==> src/rtl/dmem_arbiter.sv <==
// dmem_arbiter: shares the single-port data memory between the CPU MEM-stage
// port and a debug/loader master. The CPU wins by default. The debug master
// gains priority after MAX_WAIT denied cycles and may lock the memory for
// bursts of up to LOCK_MAX grants.
module dmem_arbiter #(
  parameter int ADDR_W   = 10,
  parameter int MAX_WAIT = 4,
  parameter int LOCK_MAX = 8
) (
  input  logic              clk,
  input  logic              rst,
  input  logic              cpu_req,
  input  logic              cpu_we,
  input  logic [3:0]        cpu_be,
  input  logic [ADDR_W-1:0] cpu_addr,
  input  logic [31:0]       cpu_wdata,
  output logic              cpu_stall,
  output logic              cpu_rvalid,
  output logic [31:0]       cpu_rdata,
  input  logic              dbg_req,
  input  logic              dbg_we,
  input  logic [3:0]        dbg_be,
  input  logic [ADDR_W-1:0] dbg_addr,
  input  logic [31:0]       dbg_wdata,
  input  logic              dbg_lock,
  output logic              dbg_gnt,
  output logic              dbg_rvalid,
  output logic [31:0]       dbg_rdata,
  output logic              mem_en,
  output logic              mem_we,
  output logic [3:0]        mem_be,
  output logic [ADDR_W-1:0] mem_addr,
  output logic [31:0]       mem_wdata,
  input  logic [31:0]       mem_rdata
);
  typedef enum logic [1:0] {CPU_PRI, DBG_PRI, DBG_LOCK} state_e;
  typedef enum logic [1:0] {RD_NONE, RD_CPU, RD_DBG} owner_e;

  localparam logic [7:0] MAX_WAIT_C = 8'(MAX_WAIT);
  // The grant that enters DBG_LOCK is the first of the burst; lock_cnt is
  // cleared on entry and only counts the remaining LOCK_MAX-1 grants.
  localparam logic [7:0] LOCK_LAST  = 8'(LOCK_MAX - 1);
  localparam bit         LOCK_EN    = (LOCK_MAX > 1);

  state_e      state_q, state_d;
  owner_e      rd_owner_q, rd_owner_d;
  logic [7:0]  wait_cnt_q, wait_cnt_d;
  logic [7:0]  lock_cnt_q, lock_cnt_d;
  logic        cpu_grant, dbg_grant;

  // Grant decision from current state and requests; nothing granted in reset.
  always_comb begin
    cpu_grant = 1'b0;
    dbg_grant = 1'b0;
    if (rst) begin
      case (state_q)
        CPU_PRI: begin
          cpu_grant = cpu_req;
          dbg_grant = dbg_req & ~cpu_req;
        end
        DBG_PRI: begin
          dbg_grant = dbg_req;
          cpu_grant = cpu_req & ~dbg_req;
        end
        DBG_LOCK: dbg_grant = dbg_req;
        default: ;
      endcase
    end
  end

  // Route the granted master onto the memory port; idle port drives zeros.
  always_comb begin
    mem_en    = 1'b0;
    mem_we    = 1'b0;
    mem_be    = '0;
    mem_addr  = '0;
    mem_wdata = '0;
    if (cpu_grant) begin
      mem_en    = 1'b1;
      mem_we    = cpu_we;
      mem_be    = cpu_be;
      mem_addr  = cpu_addr;
      mem_wdata = cpu_wdata;
    end else if (dbg_grant) begin
      mem_en    = 1'b1;
      mem_we    = dbg_we;
      mem_be    = dbg_be;
      mem_addr  = dbg_addr;
      mem_wdata = dbg_wdata;
    end
  end

  assign cpu_stall  = rst & cpu_req & ~cpu_grant;
  assign dbg_gnt    = dbg_grant;
  assign cpu_rvalid = (rd_owner_q == RD_CPU);
  assign dbg_rvalid = (rd_owner_q == RD_DBG);
  assign cpu_rdata  = cpu_rvalid ? mem_rdata : '0;
  assign dbg_rdata  = dbg_rvalid ? mem_rdata : '0;

  // Next state: starvation counter, lock burst counter and read owner.
  always_comb begin
    state_d    = state_q;
    lock_cnt_d = lock_cnt_q;
    wait_cnt_d = '0;
    if (dbg_req && !dbg_grant)
      wait_cnt_d = (wait_cnt_q == 8'hFF) ? wait_cnt_q : wait_cnt_q + 8'd1;
    rd_owner_d = RD_NONE;
    if (cpu_grant && !cpu_we)      rd_owner_d = RD_CPU;
    else if (dbg_grant && !dbg_we) rd_owner_d = RD_DBG;
    case (state_q)
      CPU_PRI: begin
        if (dbg_grant && dbg_lock && LOCK_EN) begin
          state_d    = DBG_LOCK;
          lock_cnt_d = '0;
        end else if (wait_cnt_d >= MAX_WAIT_C) begin
          state_d = DBG_PRI;
        end
      end
      DBG_PRI: begin
        if (dbg_grant && dbg_lock && LOCK_EN) begin
          state_d    = DBG_LOCK;
          lock_cnt_d = '0;
        end else if (dbg_grant || !dbg_req) begin
          state_d = CPU_PRI;
        end
      end
      DBG_LOCK: begin
        if (dbg_grant) lock_cnt_d = lock_cnt_q + 8'd1;
        if (!dbg_req || !dbg_lock || lock_cnt_d >= LOCK_LAST) begin
          state_d    = CPU_PRI;
          lock_cnt_d = '0;
          wait_cnt_d = '0;
        end
      end
      default: state_d = CPU_PRI;
    endcase
  end

  // State registers; reset drops any lock and any outstanding read.
  always_ff @(posedge clk or negedge rst) begin
    if (!rst) begin
      state_q    <= CPU_PRI;
      wait_cnt_q <= '0;
      lock_cnt_q <= '0;
      rd_owner_q <= RD_NONE;
    end else begin
      state_q    <= state_d;
      wait_cnt_q <= wait_cnt_d;
      lock_cnt_q <= lock_cnt_d;
      rd_owner_q <= rd_owner_d;
    end
  end
endmodule

==> config.mk <==
export PLATFORM = asap7
export DESIGN_NAME = dmem_arbiter
export DESIGN_NICKNAME = d
export VERILOG_FILES = /design/src/rtl/dmem_arbiter.sv
export SDC_FILE = /design/constraint.sdc
export NUM_CORES = 1
export LEC_CHECK = 0
export BUFFER_PORTS_ARGS = -buffer_cell BUFx2_ASAP7_75t_R
export CAP_MARGIN = 20
export CORE_MARGIN = 0.75
export CORE_UTILIZATION = 39
export CORNER = BC
export DETAILED_ROUTE_END_ITERATION = 16
export PLACE_DENSITY = 0.95
export SYNTH_ARGS = -nofsm -noshare
export SYNTH_HDL_FRONTEND = slang
export SYNTH_SLANG_ARGS = --single-unit
==> constraint.sdc <==
# times in ps, capacitances in fF
create_clock -name clk -period 440 [get_ports clk]
set_clock_uncertainty 15 [all_clocks]
set_input_delay 66 -clock clk [delete_from_list [all_inputs] [get_ports clk]]
set_output_delay 66 -clock clk [all_outputs]
set_load 3 [all_outputs]
# After elaboration in Yosys (flattened, before gate mapping)
# Cells that the tools add are included.
# totals
in_bits	131
ff_bits	20
romBits	0
mem_count	0
latchBits	0
out_inout_bits	116
mem_bits_rw	0
# classes
n_reduce_logical	18
bitwise_logic	7
n_mux	33
n_lt_le_gt_ge	2
eq_ne	9
n_shift	0
div_mod_pow	0
mul	0
addsub	2
# op_table
op	n
two-way mux 32 bit	4
two-way mux 8 bit	8
two-way mux 10 bit	2
adder 8 x 1 -> 8 bit, second input constant	2
>= comparator 8 x 3 -> 1 bit, second input constant	2
one-hot mux 8 bit (2 select lines)	1
two-way mux 2 bit	7
== test 8 bit, second input constant	1
two-way mux 4 bit	2
two-way mux 1 bit	6
inequality test 3 bit, second input constant	2
one-hot mux 2 bit (3 select lines)	1
logical NOT 1 bit	5
AND 1 bit	4
== test 2 x 1 -> 1 bit, second input constant	2
== test 2 bit, second input constant	2
logical AND 1 bit	4
one-hot mux 1 bit (2 select lines)	2
OR reduction 2 bit	2
logical OR 1 bit	3
inverter 1 bit	3
AND reduction 3 bit	1
logical NOT 2 bit	1
inequality test 2 x 1 -> 1 bit, second input constant	1
other kinds (3)	3

# Longest topological paths before layout
# Gate-level depths: netlist of run 1.
# depth
word_depth	11
depth_mapped	6
mapped_depth_nobuf	5

# Least setup slack after synthesis of run 1
# Ideal clock, no wire load.
# synth_path
kind	register to output
startpoint	register state_q[0]
endpoint	output mem_wdata[20]
path_slack_ps	179.1
required_ps	359.0
path_stages_with_launch	7
arrival_time_ps	179.9
n_path_buf	2
cell_sequence	DFFASRHQNx1 INVx1 NAND2x1 AND4x1 BUFx2 BUFx2 AO32x1
# synth_via
elab_chain_cells	6
elab_cells_between_ends	10
cone_classes	eq/ne (2); mux (6); reduce/logical (2)
# synth_rtl
item	line	rtl
start: declaration	45	state_e state_q, state_d;
start signal: assignment	147	state_q <= state_d;
== test 2 bit / == test 2 x 1 -> 1 bit (equally long branches)	56	case (state_q)
OR reduction 2 bit (no source line)	n/a	
one-hot mux 1 bit (2 select lines)	56	
two-way mux 1 bit	55	if (rst) begin
two-way mux 32 bit	84	end else if (dbg_grant) begin
two-way mux 32 bit (*)	78	if (cpu_grant) begin
end: declaration	33	output logic [31:0] mem_wdata,
# Mark *: on every way between the ends. The rest lies on a longest branch, timed or not.

# Worst setup path after layout of run 1
# layout_path
startpoint	input rst
endpoint	output mem_wdata[3]
# layout_via
elab_chain_cells	3
elab_cells_between_ends	4
cone_classes	mux (4)
# layout_rtl
item	line	rtl
start: declaration	11	input logic rst,
two-way mux 1 bit	55	
two-way mux 32 bit	84	
two-way mux 32 bit (*)	78	
# Marks and branches as above.

==> metrics.yaml, run 1 <==
num_antenna_cells: 0
yosysUniqueCellTypes: 29
firstDrtPassIters: 4
final.setup.worst_slack_ps: 113
status: "complete, no violations"
clk_latency_ps: 32
wl_per_cell_um: 2.05
async_reset_ff_share_pct: 100
numPortBuffers: 246
fp-row-count: 30
comb_power_share_pct: 63.6
max-vdd-ir-drop_v: 0.00126
start_util_pct: 40.4
design.core.area_um2: 67.8
die_x_um: 9.88
ant_nets: 0
start_kind: "input port"
ys.flop_type: "DFFASRHQNx1"
worst_setup_path_end_kind: "primary output"
vias: 3851
final_layout_size_suffix_gt1_share_pct: 58.3
criticalPathCategory: "input port to primary output"
cp.required_ps: 359
clkTransAtPathRegs_ps: 20
cts_root_buf: "BUFx2"
nets: 614
p_per_area_nw_per_um2: 3730
vias_per_cell: 7.11
grt_max_degree: 50
grt_pass1_vias: 3687
setup_tns_ps: 0
sw_frac_of_total_pct: 43.4
grt_pass1_wl_um: 1700
max_freq_ghz: 3.06
tightestPinTransition_ps: 167
p_leak_uw: 0.0271
die_area_um2: 97.6
hold_violations: 0
grt_usage_pct: 13.1
ys_ff_latch: 15
wl_um: 1110
synth_warnings: 1
cts_tree: "built"
io_pins: 247
setup_viol: 0
synthCells: 244
globalplace.congestion: 0.643
clock_sinks: 15
cts_buffers: 3
crit_fanout: 38
area_growth_pct: 68.2
dp_hpwl_um: 916
synth_area_leader_cell: "AND3x1"
p_clk_share_pct: 16.5
drc_errors: 0
finalCritPeriodShare_pct: 74.3
cts_hold_buf: 0
htreeDepth: 1
cap_violations: 0
hold_path_class: "input port to async pin"
grt_setup_unrepaired: "no"
dp_slack_ps: 119
cts_buffer_depth: 2
synth.top_cells.by_area: "AND3x1, DFFASRHQNx1, AO32x1"
slew_viol_final: 0
power_uw: 172
final_cell_count_no_fill: 542
drtIter0Drc: 233
internal_power_uw: 97.2
min_period_ps: 327
netlist.area_leader.share_pct: 23.3
cp.arrival_ps: 246
sequentialPowerShare_pct: 19.8
p_sw_uw: 74.5
avgSynthCellArea_um2: 0.112
die_y_um: 9.88
grt_overflow: 0
synth_seq_area_share_pct: 20.8
slew-limit-headroom_pct: 47.7
synth_area_um2: 27.4
post_cts.resized_instances: 0
place_inst: 538
cts_setup_buffers: 0
## stage by stage
stage	utilization [%]	hold WS [ps]	instance area (um^2)
6_report	68.0	23.2	46.1
5_1_grt	68.0	23.8	46.1
4_1_cts	68.0	24.2	46.1
3_5_place_dp	67.5	42.1	45.8
3_3_place_gp	67.5	40.6	45.8
2_1_floorplan	-	34.1	28.0
## kinds of logic after synthesis
logic type / share of synthesized area (%)
xor gates and xnor gates: 1.76
other: 0.160
DFF: 20.8
buffers and inverters: 11.0
AOI/OAI and AO/OA: 29.2
and+or+nand+nor: 37.2
## power by group through the flow
| stage | logic (uW) | registers, uW | clock network (uW) |
|---|---|---|---|
| 4_1_cts | 109 | 34.0 | 28.2 |
| 2_1_floorplan | 58.9 | 34.7 | 0 |
| 5_1_grt | 113 | 34.1 | 29.8 |
| 3_5_place_dp | 108 | 34.9 | 0 |
| 3_3_place_gp | 107 | 34.8 | 0 |
| 6_report | 109 | 34.0 | 28.4 |
## routing by layer
metal / wire [um] / vias up / part of all wire (%) / GRT usage [%]
M1: - / 1416 / - / -
M2: 333 / 1921 / 30 / 27.2
M3: 493 / 417 / 44 / 25.1
M4: 203 / 97 / 18 / 6.54
M5: 83 / 0 / 7.5 / 5.32
M6: 0 / 0 / 0 / 0
M7: 0 / - / 0 / 0
## worst paths after layout
| path | slack (ps) | start | endpoint | cells after the start |
|---|---|---|---|---|
| min | 23 | rst | wait_cnt_q[3] | 1 |
| min reg2reg | 43 | lock_cnt_q[0] | lock_cnt_q[0] | 2 |
| max | 113 | rst | mem_wdata[3] | 5 |
| min in group clk | 26 | dbg_we | rd_owner_q[1] | 2 |
| max reg2reg | 195 | wait_cnt_q[0] | state_q[0] | 5 |
| max in group asynchronous | 373 | rst | lock_cnt_q[2] | 1 |
## registers in the layout, indices dropped and copies added (netlist names)
register and cells:
state_q 2, wait_cnt_q 8, lock_cnt_q 3, rd_owner_q 2
## worst max-delay path, cell delays in order
cell and delay [ps]:
BUFx2 30, OA211x2 52, BUFx3 35, AO32x1 33, BUFx2 18
## synthesized netlist by cell type (3+ instances only)
master       count
AND2x2           4
AND3x1          73
AO21x1           4
AO32x1          47
BUFx2           30
DFFASRHQNx1     15
INVx1           12
NAND2x1          6
NOR2x1           7
OA211x2          3
OA21x2           7
OAI21x1          3
OR2x2            6
OR3x1            6
## layout by cell type, fill, tap and decap left out, types with 2 or more instances in the layout
cell	instances
AO32x1	47
NAND2x1	6
OA211x2	3
AND2x2	4
AND3x1	73
NOR2x1	7
DFFASRHQNx1	15
OR2x2	6
OA21x2	7
BUFx3	5
OR3x1	6
OAI21x1	3
AND4x1	2
TIEHIx1	15
AND5x1	2
BUFx2	250
XOR2x2	2
AOI21x1	2
AO221x1	2
AO21x1	4
INVx1	12
NAND3x1	2
## area by class of cell
cell class	instances	area [um^2]
Clock buffer	4	0.292
Fill cell	373	21.7
Inverter	13	0.671
Multi-Input combinational cell	184	18.7
Sequential cell	15	5.69
Tap cell	60	1.75
Tie cell	15	0.656
Timing Repair Buffer	251	18.4
Power figures use the tool's default switching activity.
==> inputs of run 2 (changes only) <==
--- a/config.mk
+++ b/config.mk
@@ -8,10 +8,10 @@
 export BUFFER_PORTS_ARGS = -buffer_cell BUFx2_ASAP7_75t_R
 export CAP_MARGIN = 20
 export CORE_MARGIN = 0.75
-export CORE_UTILIZATION = 39
+export CORE_UTILIZATION = 36
 export CORNER = BC
 export DETAILED_ROUTE_END_ITERATION = 16
-export PLACE_DENSITY = 0.95
+export PLACE_DENSITY = 0.89
 export SYNTH_ARGS = -nofsm -noshare
 export SYNTH_HDL_FRONTEND = slang
 export SYNTH_SLANG_ARGS = --single-unit
==> constraint.sdc (replaced) <==
# times in ps, capacitances in fF
create_clock -name clk -period 305 [get_ports clk]
set_clock_uncertainty 15 [all_clocks]
set_input_delay 45.75 -clock clk [delete_from_list [all_inputs] [get_ports clk]]
set_output_delay 45.75 -clock clk [all_outputs]
set_load 3 [all_outputs]
==> run 2 against run 1 <==
Against the previous run:
- via count shrank 0.47%
- clock power grew 46%
- core utilization shrank 5.9 points
- global-route usage shrank 1.6 points
- non-clock buffer count grew 5
- power grew 45%
- critical path depth grew 1
- combinational power grew 45%
- setup slack lost 110 ps
- sequential share of layout area shrank 0.14 points
- cell count grew 1.7%
==> metrics.yaml, run 2 (synthesis gave the netlist of run 1 again) <==
ant_nets: 0  # unchanged
design.core.area_um2: 75.1  # was 67.8 um^2
grt_pass1_vias: 3444  # was 3687
r2r_slack_ps: 61  # was 195 ps
drtIter0Drc: 148  # was 233
top_regs: "wait_cnt_q (8), lock_cnt_q (3)"  # unchanged
vias: 3833  # was 3851
clock_sinks: 15  # unchanged
drc_errors: 0  # unchanged
cp_slowest_cell: "DFFASRHQNx1"  # was OA211x2
hold_path_class: "input port to flip-flop"  # was input port to async pin
finalCritPeriodShare_pct: 99.2
final.setup.worst_slack_ps: 2.45  # was 113 ps
cts_buffers: 3  # unchanged
cts_root_buf: "BUFx2"  # unchanged
slowest_delay_ps: 58  # was 52 ps
layout_commonest_cell: "BUFx2"  # unchanged
cts_setup_buffers: 0  # unchanged
cts_tree: "built"  # unchanged
status: "complete, no violations"  # unchanged
slew_viol_final: 0  # unchanged
critPathTopFamily: "buffers and inverters"  # was compound AO/OA/AOI/OAI gates
criticalPathCategory: "flip-flop to primary output"  # was input port to primary output
nFillCells: 398  # was 373
multi_input_area_um2: 18.7  # unchanged
die_x_um: 10.2  # was 9.88 um
p_per_area_nw_per_um2: 5330  # was 3730 nW/um^2
setup_viol: 0  # unchanged
wl_um: 1090  # was 1110 um
grt_pass1_wl_um: 1560  # was 1700 um
clk_latency_ps: 32  # about the same
regArea_um2: 5.69  # unchanged
setup_tns_ps: 0  # unchanged
slew-limit-headroom_pct: 71.9  # was 47.7%
max_freq_ghz: 3.31
cts_buffer_depth: 2  # unchanged
grt_setup_unrepaired: "no"  # unchanged
min_period_ps: 303
num_antenna_cells: 0  # unchanged
final_layout_size_suffix_gt1_share_pct: 58.7  # was 58.3%
fp-row-count: 32  # was 30
hold_violations: 0  # unchanged
htreeDepth: 1  # unchanged
largest_reg_flops: 8  # unchanged
crit_fanout: 49  # was 38
dp_slack_ps: 46.4  # was 119 ps
globalplace.congestion: 0.567  # was 0.643
wl_m4_um: 230  # was 203 um
grt_usage_pct: 11.5  # was 13.1%
start_util_pct: 36.5  # was 40.4%
firstDrtPassIters: 4  # unchanged
top_register: "wait_cnt_q"  # unchanged
worst_setup_path_end_kind: "primary output"  # unchanged
numPortBuffers: 246  # unchanged
grt_overflow: 0  # unchanged
cp.arrival_ps: 242  # was 246 ps
tightestPinTransition_ps: 90.0  # was 167 ps
area_growth_pct: 70.2  # was 68.2%
start_kind: "flip-flop"  # was input port
die_y_um: 10.2  # was 9.88 um
worstPathBufferInverterCount: 3  # unchanged
clkTransAtPathRegs_ps: 20  # about the same
cp_cell_sequence: "INVx1 > NAND2x1 > AND4x1 > BUFx4 > AO32x1 > BUFx2"  # was BUFx2 > OA211x2 > BUFx3 > AO32x1 > BUFx2
mostFrequentLayoutCells: "BUFx2, AND3x1, AO32x1"  # unchanged
io_pins: 247  # unchanged
wl_per_cell_um: 1.98  # was 2.05 um
vias_per_cell: 6.96  # was 7.11
routed-wl-m3_um: 457  # was 493 um
nets: 619  # was 614
cap_violations: 0  # unchanged
grt_max_degree: 50  # unchanged
p_leak_uw: 0.0274  # was 0.0271 uW
max-vdd-ir-drop_v: 0.00156  # was 0.00126 V
wl_m2_um: 316  # was 333 um
die_area_um2: 105  # was 97.6 um^2
cp.required_ps: 244  # was 359 ps
dp_hpwl_um: 885  # was 916 um
run 2: what timing repair did:
| item | in CTS | in global routing |
|---|---|---|
| gates resized for setup | 0 | 1 |
| hold buffers | 1 | 1 |
| endpoints found under the hold margin | 1 | 1 |
| setup endpoints to repair | 0 | 24 |
run 2: path summary, 6_finish.rpt:
check	startpoint	cells past startpoint	endpoint
worst min register to register	wait_cnt_q[1]	2	wait_cnt_q[1]
max in group asynchronous	rst	4	lock_cnt_q[1]
min in group asynchronous	rst	3	lock_cnt_q[2]
worst max register to register	wait_cnt_q[0]	5	state_q[0]
worst min-delay path	dbg_we	2	rd_owner_q[1]
worst max-delay path	state_q[0]	6	mem_wdata[9]
run 2: layout make-up:
type                            instances  share of cell area [%]
Tie cell                               15                    1.41
Clock buffer                            4                   0.625
Inverter                               13                    1.44
Timing Repair Buffer                  256                    40.3
Multi-Input combinational cell        184                    40.0
Sequential cell                        15                    12.2
Tap cell                               64                    4.00
run 2: stage by stage:
step	total power (uW)	util (%)	area [um^2]	instances	hold slack, ps
global route	257	62.1	46.6	551	3.82
detailed placement	207	61.5	46.2	545	27.3
CTS	248	62.0	46.5	550	0.608
global placement	206	61.5	46.2	545	26.7
floorplan	135	-	28.0	258	13.8
finish	249	62.1	46.6	551	5.40
run 2: power by group:
| group | leakage, uW | switching [uW] | total [uW] | internal [uW] |
|---|---|---|---|---|
| sequential | 0.00152 | 3.30 | 49.0 | 45.7 |
| combinational | 0.0257 | 80.6 | 158 | 77.5 |
| clock | 0.000174 | 23.9 | 41.4 | 17.5 |
run 2: layer usage:
layer | part of all wire, % | vias to the layer above | global-route usage [%]
M1 | - | 1426 | -
M2 | 29 | 1830 | 23.4
M3 | 42 | 462 | 22.1
M4 | 21 | 115 | 6.98
M5 | 8.0 | 0 | 3.97
M6 | 0 | 0 | 0
M7 | 0 | - | 0
==> inputs of run 3 (changes only) <==
--- a/config.mk
+++ b/config.mk
@@ -5,7 +5,7 @@
 export SDC_FILE = /design/constraint.sdc
 export NUM_CORES = 1
 export LEC_CHECK = 0
-export BUFFER_PORTS_ARGS = -buffer_cell BUFx2_ASAP7_75t_R
+export BUFFER_PORTS_ARGS = -buffer_cell BUFx4_ASAP7_75t_R
 export CAP_MARGIN = 20
 export CORE_MARGIN = 0.75
 export CORE_UTILIZATION = 36
==> run 3 against run 2 <==
Against the previous run:
- sequential power about the same
- count of clock-buffer cells in the layout unchanged
- maximum frequency increased by 4.7%
- die area unchanged
- non-clock buffer count increased by 1
- global-route usage increased by 1.4 points
- setup slack improved by 14 ps
- cell count increased by 0.18%
- combinational power increased by 26%
- sequential share of layout area decreased by 1.7 points
- critical endpoint unchanged
- largest power group unchanged
==> metrics.yaml, run 3 (synthesis gave the netlist of run 1 again) <==
slew_viol_final: 0  # unchanged
max_freq_ghz: 3.46  # was 3.31 GHz
design.core.area_um2: 75.1  # unchanged
cts_buffer_depth: 2  # unchanged
mostFrequentLayoutCells: "BUFx4, AND3x1, AO32x1"  # was BUFx2, AND3x1, AO32x1
cap_violations: 0  # unchanged
criticalPathCategory: "flip-flop to primary output"  # unchanged
dp_hpwl_um: 959  # was 885 um
wl_um: 1170  # was 1090 um
grt_setup_unrepaired: "no"  # unchanged
io_pins: 247  # unchanged
internal_power_uw: 198  # was 141 uW
die_y_um: 10.2  # unchanged
crit_fanout: 18  # was 49
nets: 620  # was 619
clkTransAtPathRegs_ps: 20  # about the same
sw_frac_of_total_pct: 35.5  # was 43.4%
p_clk_share_pct: 19.4  # was 16.7%
sequentialPowerShare_pct: 15.9  # was 19.7%
tightestPinTransition_ps: 86.2  # was 90.0 ps
largest_reg_flops: 8  # unchanged
top_register: "wait_cnt_q"  # unchanged
max-vdd-ir-drop_v: 0.00261  # was 0.00156 V
vias_per_cell: 6.82  # was 6.96
clock_sinks: 15  # unchanged
start_util_pct: 36.5  # unchanged
grt_max_degree: 50  # unchanged
routed-wl-m3_um: 485  # was 457 um
hold_path_class: "input port to flip-flop"  # unchanged
nFillCells: 437  # was 398
min_period_ps: 289  # was 303 ps
finalCritPeriodShare_pct: 94.7  # was 99.2%
vias: 3765  # was 3833
wl_m4_um: 232  # was 230 um
slew-limit-headroom_pct: 73.1  # was 71.9%
firstDrtPassIters: 4  # unchanged
cts_root_buf: "BUFx2"  # unchanged
final_layout_size_suffix_gt1_share_pct: 58.8  # was 58.7%
numPortBuffers: 246  # unchanged
setup_tns_ps: 0  # unchanged
worst_setup_path_end_kind: "primary output"  # unchanged
area_growth_pct: 97.7  # was 70.2%
clk_latency_ps: 32  # about the same
grt_pass1_vias: 3625  # was 3444
htreeDepth: 1  # unchanged
grt_usage_pct: 12.9  # was 11.5%
wl_m2_um: 343  # was 316 um
hold_violations: 0  # unchanged
start_kind: "flip-flop"  # unchanged
fp-row-count: 32  # unchanged
die_x_um: 10.2  # unchanged
layout_commonest_cell: "BUFx4"  # was BUFx2
cp.arrival_ps: 228  # was 242 ps
drc_errors: 0  # unchanged
num_antenna_cells: 0  # unchanged
setup_viol: 0  # unchanged
grt_pass1_wl_um: 1720  # was 1560 um
cts_tree: "built"  # unchanged
fin_util_pct: 72.1  # was 62.1%
cts_buffers: 3  # unchanged
p_per_area_nw_per_um2: 5680  # was 5330 nW/um^2
p_leak_uw: 0.0361  # was 0.0274 uW
globalplace.congestion: 0.576  # was 0.567
status: "complete, no violations"  # unchanged
die_area_um2: 105  # unchanged
grt_overflow: 0  # unchanged
ant_nets: 0  # unchanged
comb_power_share_pct: 64.7  # was 63.6%
drtIter0Drc: 129  # was 148
cp.required_ps: 244  # about the same
p_sw_uw: 109  # was 108 uW
top_regs: "wait_cnt_q (8), lock_cnt_q (3)"  # unchanged
wl_per_cell_um: 2.12  # was 1.98 um
-- run 3: cell types whose count changed in the layout (fill, tap and decap cells not counted), sizes merged --
cell,previous run,this run
BUF,260,261
-- run 3: per-layer routing --
layer	vias up	GRT usage (%)	part of all wire, %
M2	1815	26.4	29
M1	1428	-	-
M3	406	23.8	41
M7	-	0	0.17
M6	2	0	0
M4	112	8.58	20
M5	2	4.76	8.8
-- run 3: area by class of cell --
type / count / area, um^2 / area share (%)
clock buffer: 4 / 0.452 / 0.834
inverter: 13 / 0.671 / 1.24
multi-input combinational: 184 / 18.7 / 34.5
sequential: 15 / 5.69 / 10.5
tap: 64 / 1.87 / 3.45
tie: 15 / 0.656 / 1.21
timing repair buffer: 257 / 26.2 / 48.3
-- run 3: critical path, cell delays in order (launching register included) --
cell	delay [ps]
DFFASRHQNx1	50
INVx1	15
NAND2x1	14
AND4x1	41
BUFx3	30
AO32x1	23
BUFx4	20
-- run 3: worst paths after layout --
kind                               start             to  slack, ps  depth (start not counted)
max in group asynchronous            rst  wait_cnt_q[2]        250                          2
hold reg to reg            wait_cnt_q[0]  wait_cnt_q[1]         42                          2
hold / removal                    dbg_we  rd_owner_q[1]          9                          2
setup / recovery              state_q[0]   mem_wdata[9]         16                          6
setup reg to reg           wait_cnt_q[0]     state_q[0]         61                          5
min in group asynchronous            rst  wait_cnt_q[5]         10                          2
-- run 3: stage by stage --
step | setup slack (ps) | std cells | total power (uW) | hold slack, ps | cell area (um^2)
after floorplan | 64.3 | 258 | 135 | 13.8 | 28.0
after global placement | 50.1 | 545 | 246 | 40.3 | 53.5
after detailed placement | 46.2 | 545 | 247 | 39.9 | 53.5
after CTS | 6.19 | 550 | 307 | 8.39 | 54.0
after global routing | 6.73 | 552 | 317 | 7.21 | 54.2
final | 16.1 | 552 | 307 | 8.52 | 54.2
-- run 3: timing repair --
| action | 4_1_cts | 5_1_grt |
|---|---|---|
| hold endpoints to repair | 3 | 0 |
| gates resized for setup | 0 | 0 |
| hold buffers | 1 | 0 |
| endpoints found under the setup margin | 0 | 19 |
| setup buffers | 0 | 2 |
-- run 3: power groups by stage --
stage	Clock, uW	Combinational (uW)	Sequential, uW
after floorplan	0	85.0	50.1
after global placement	0	195	50.3
after detailed placement	0	197	50.4
after CTS	59.8	198	49.0
after global routing	62.3	205	49.0
final	59.7	199	48.8
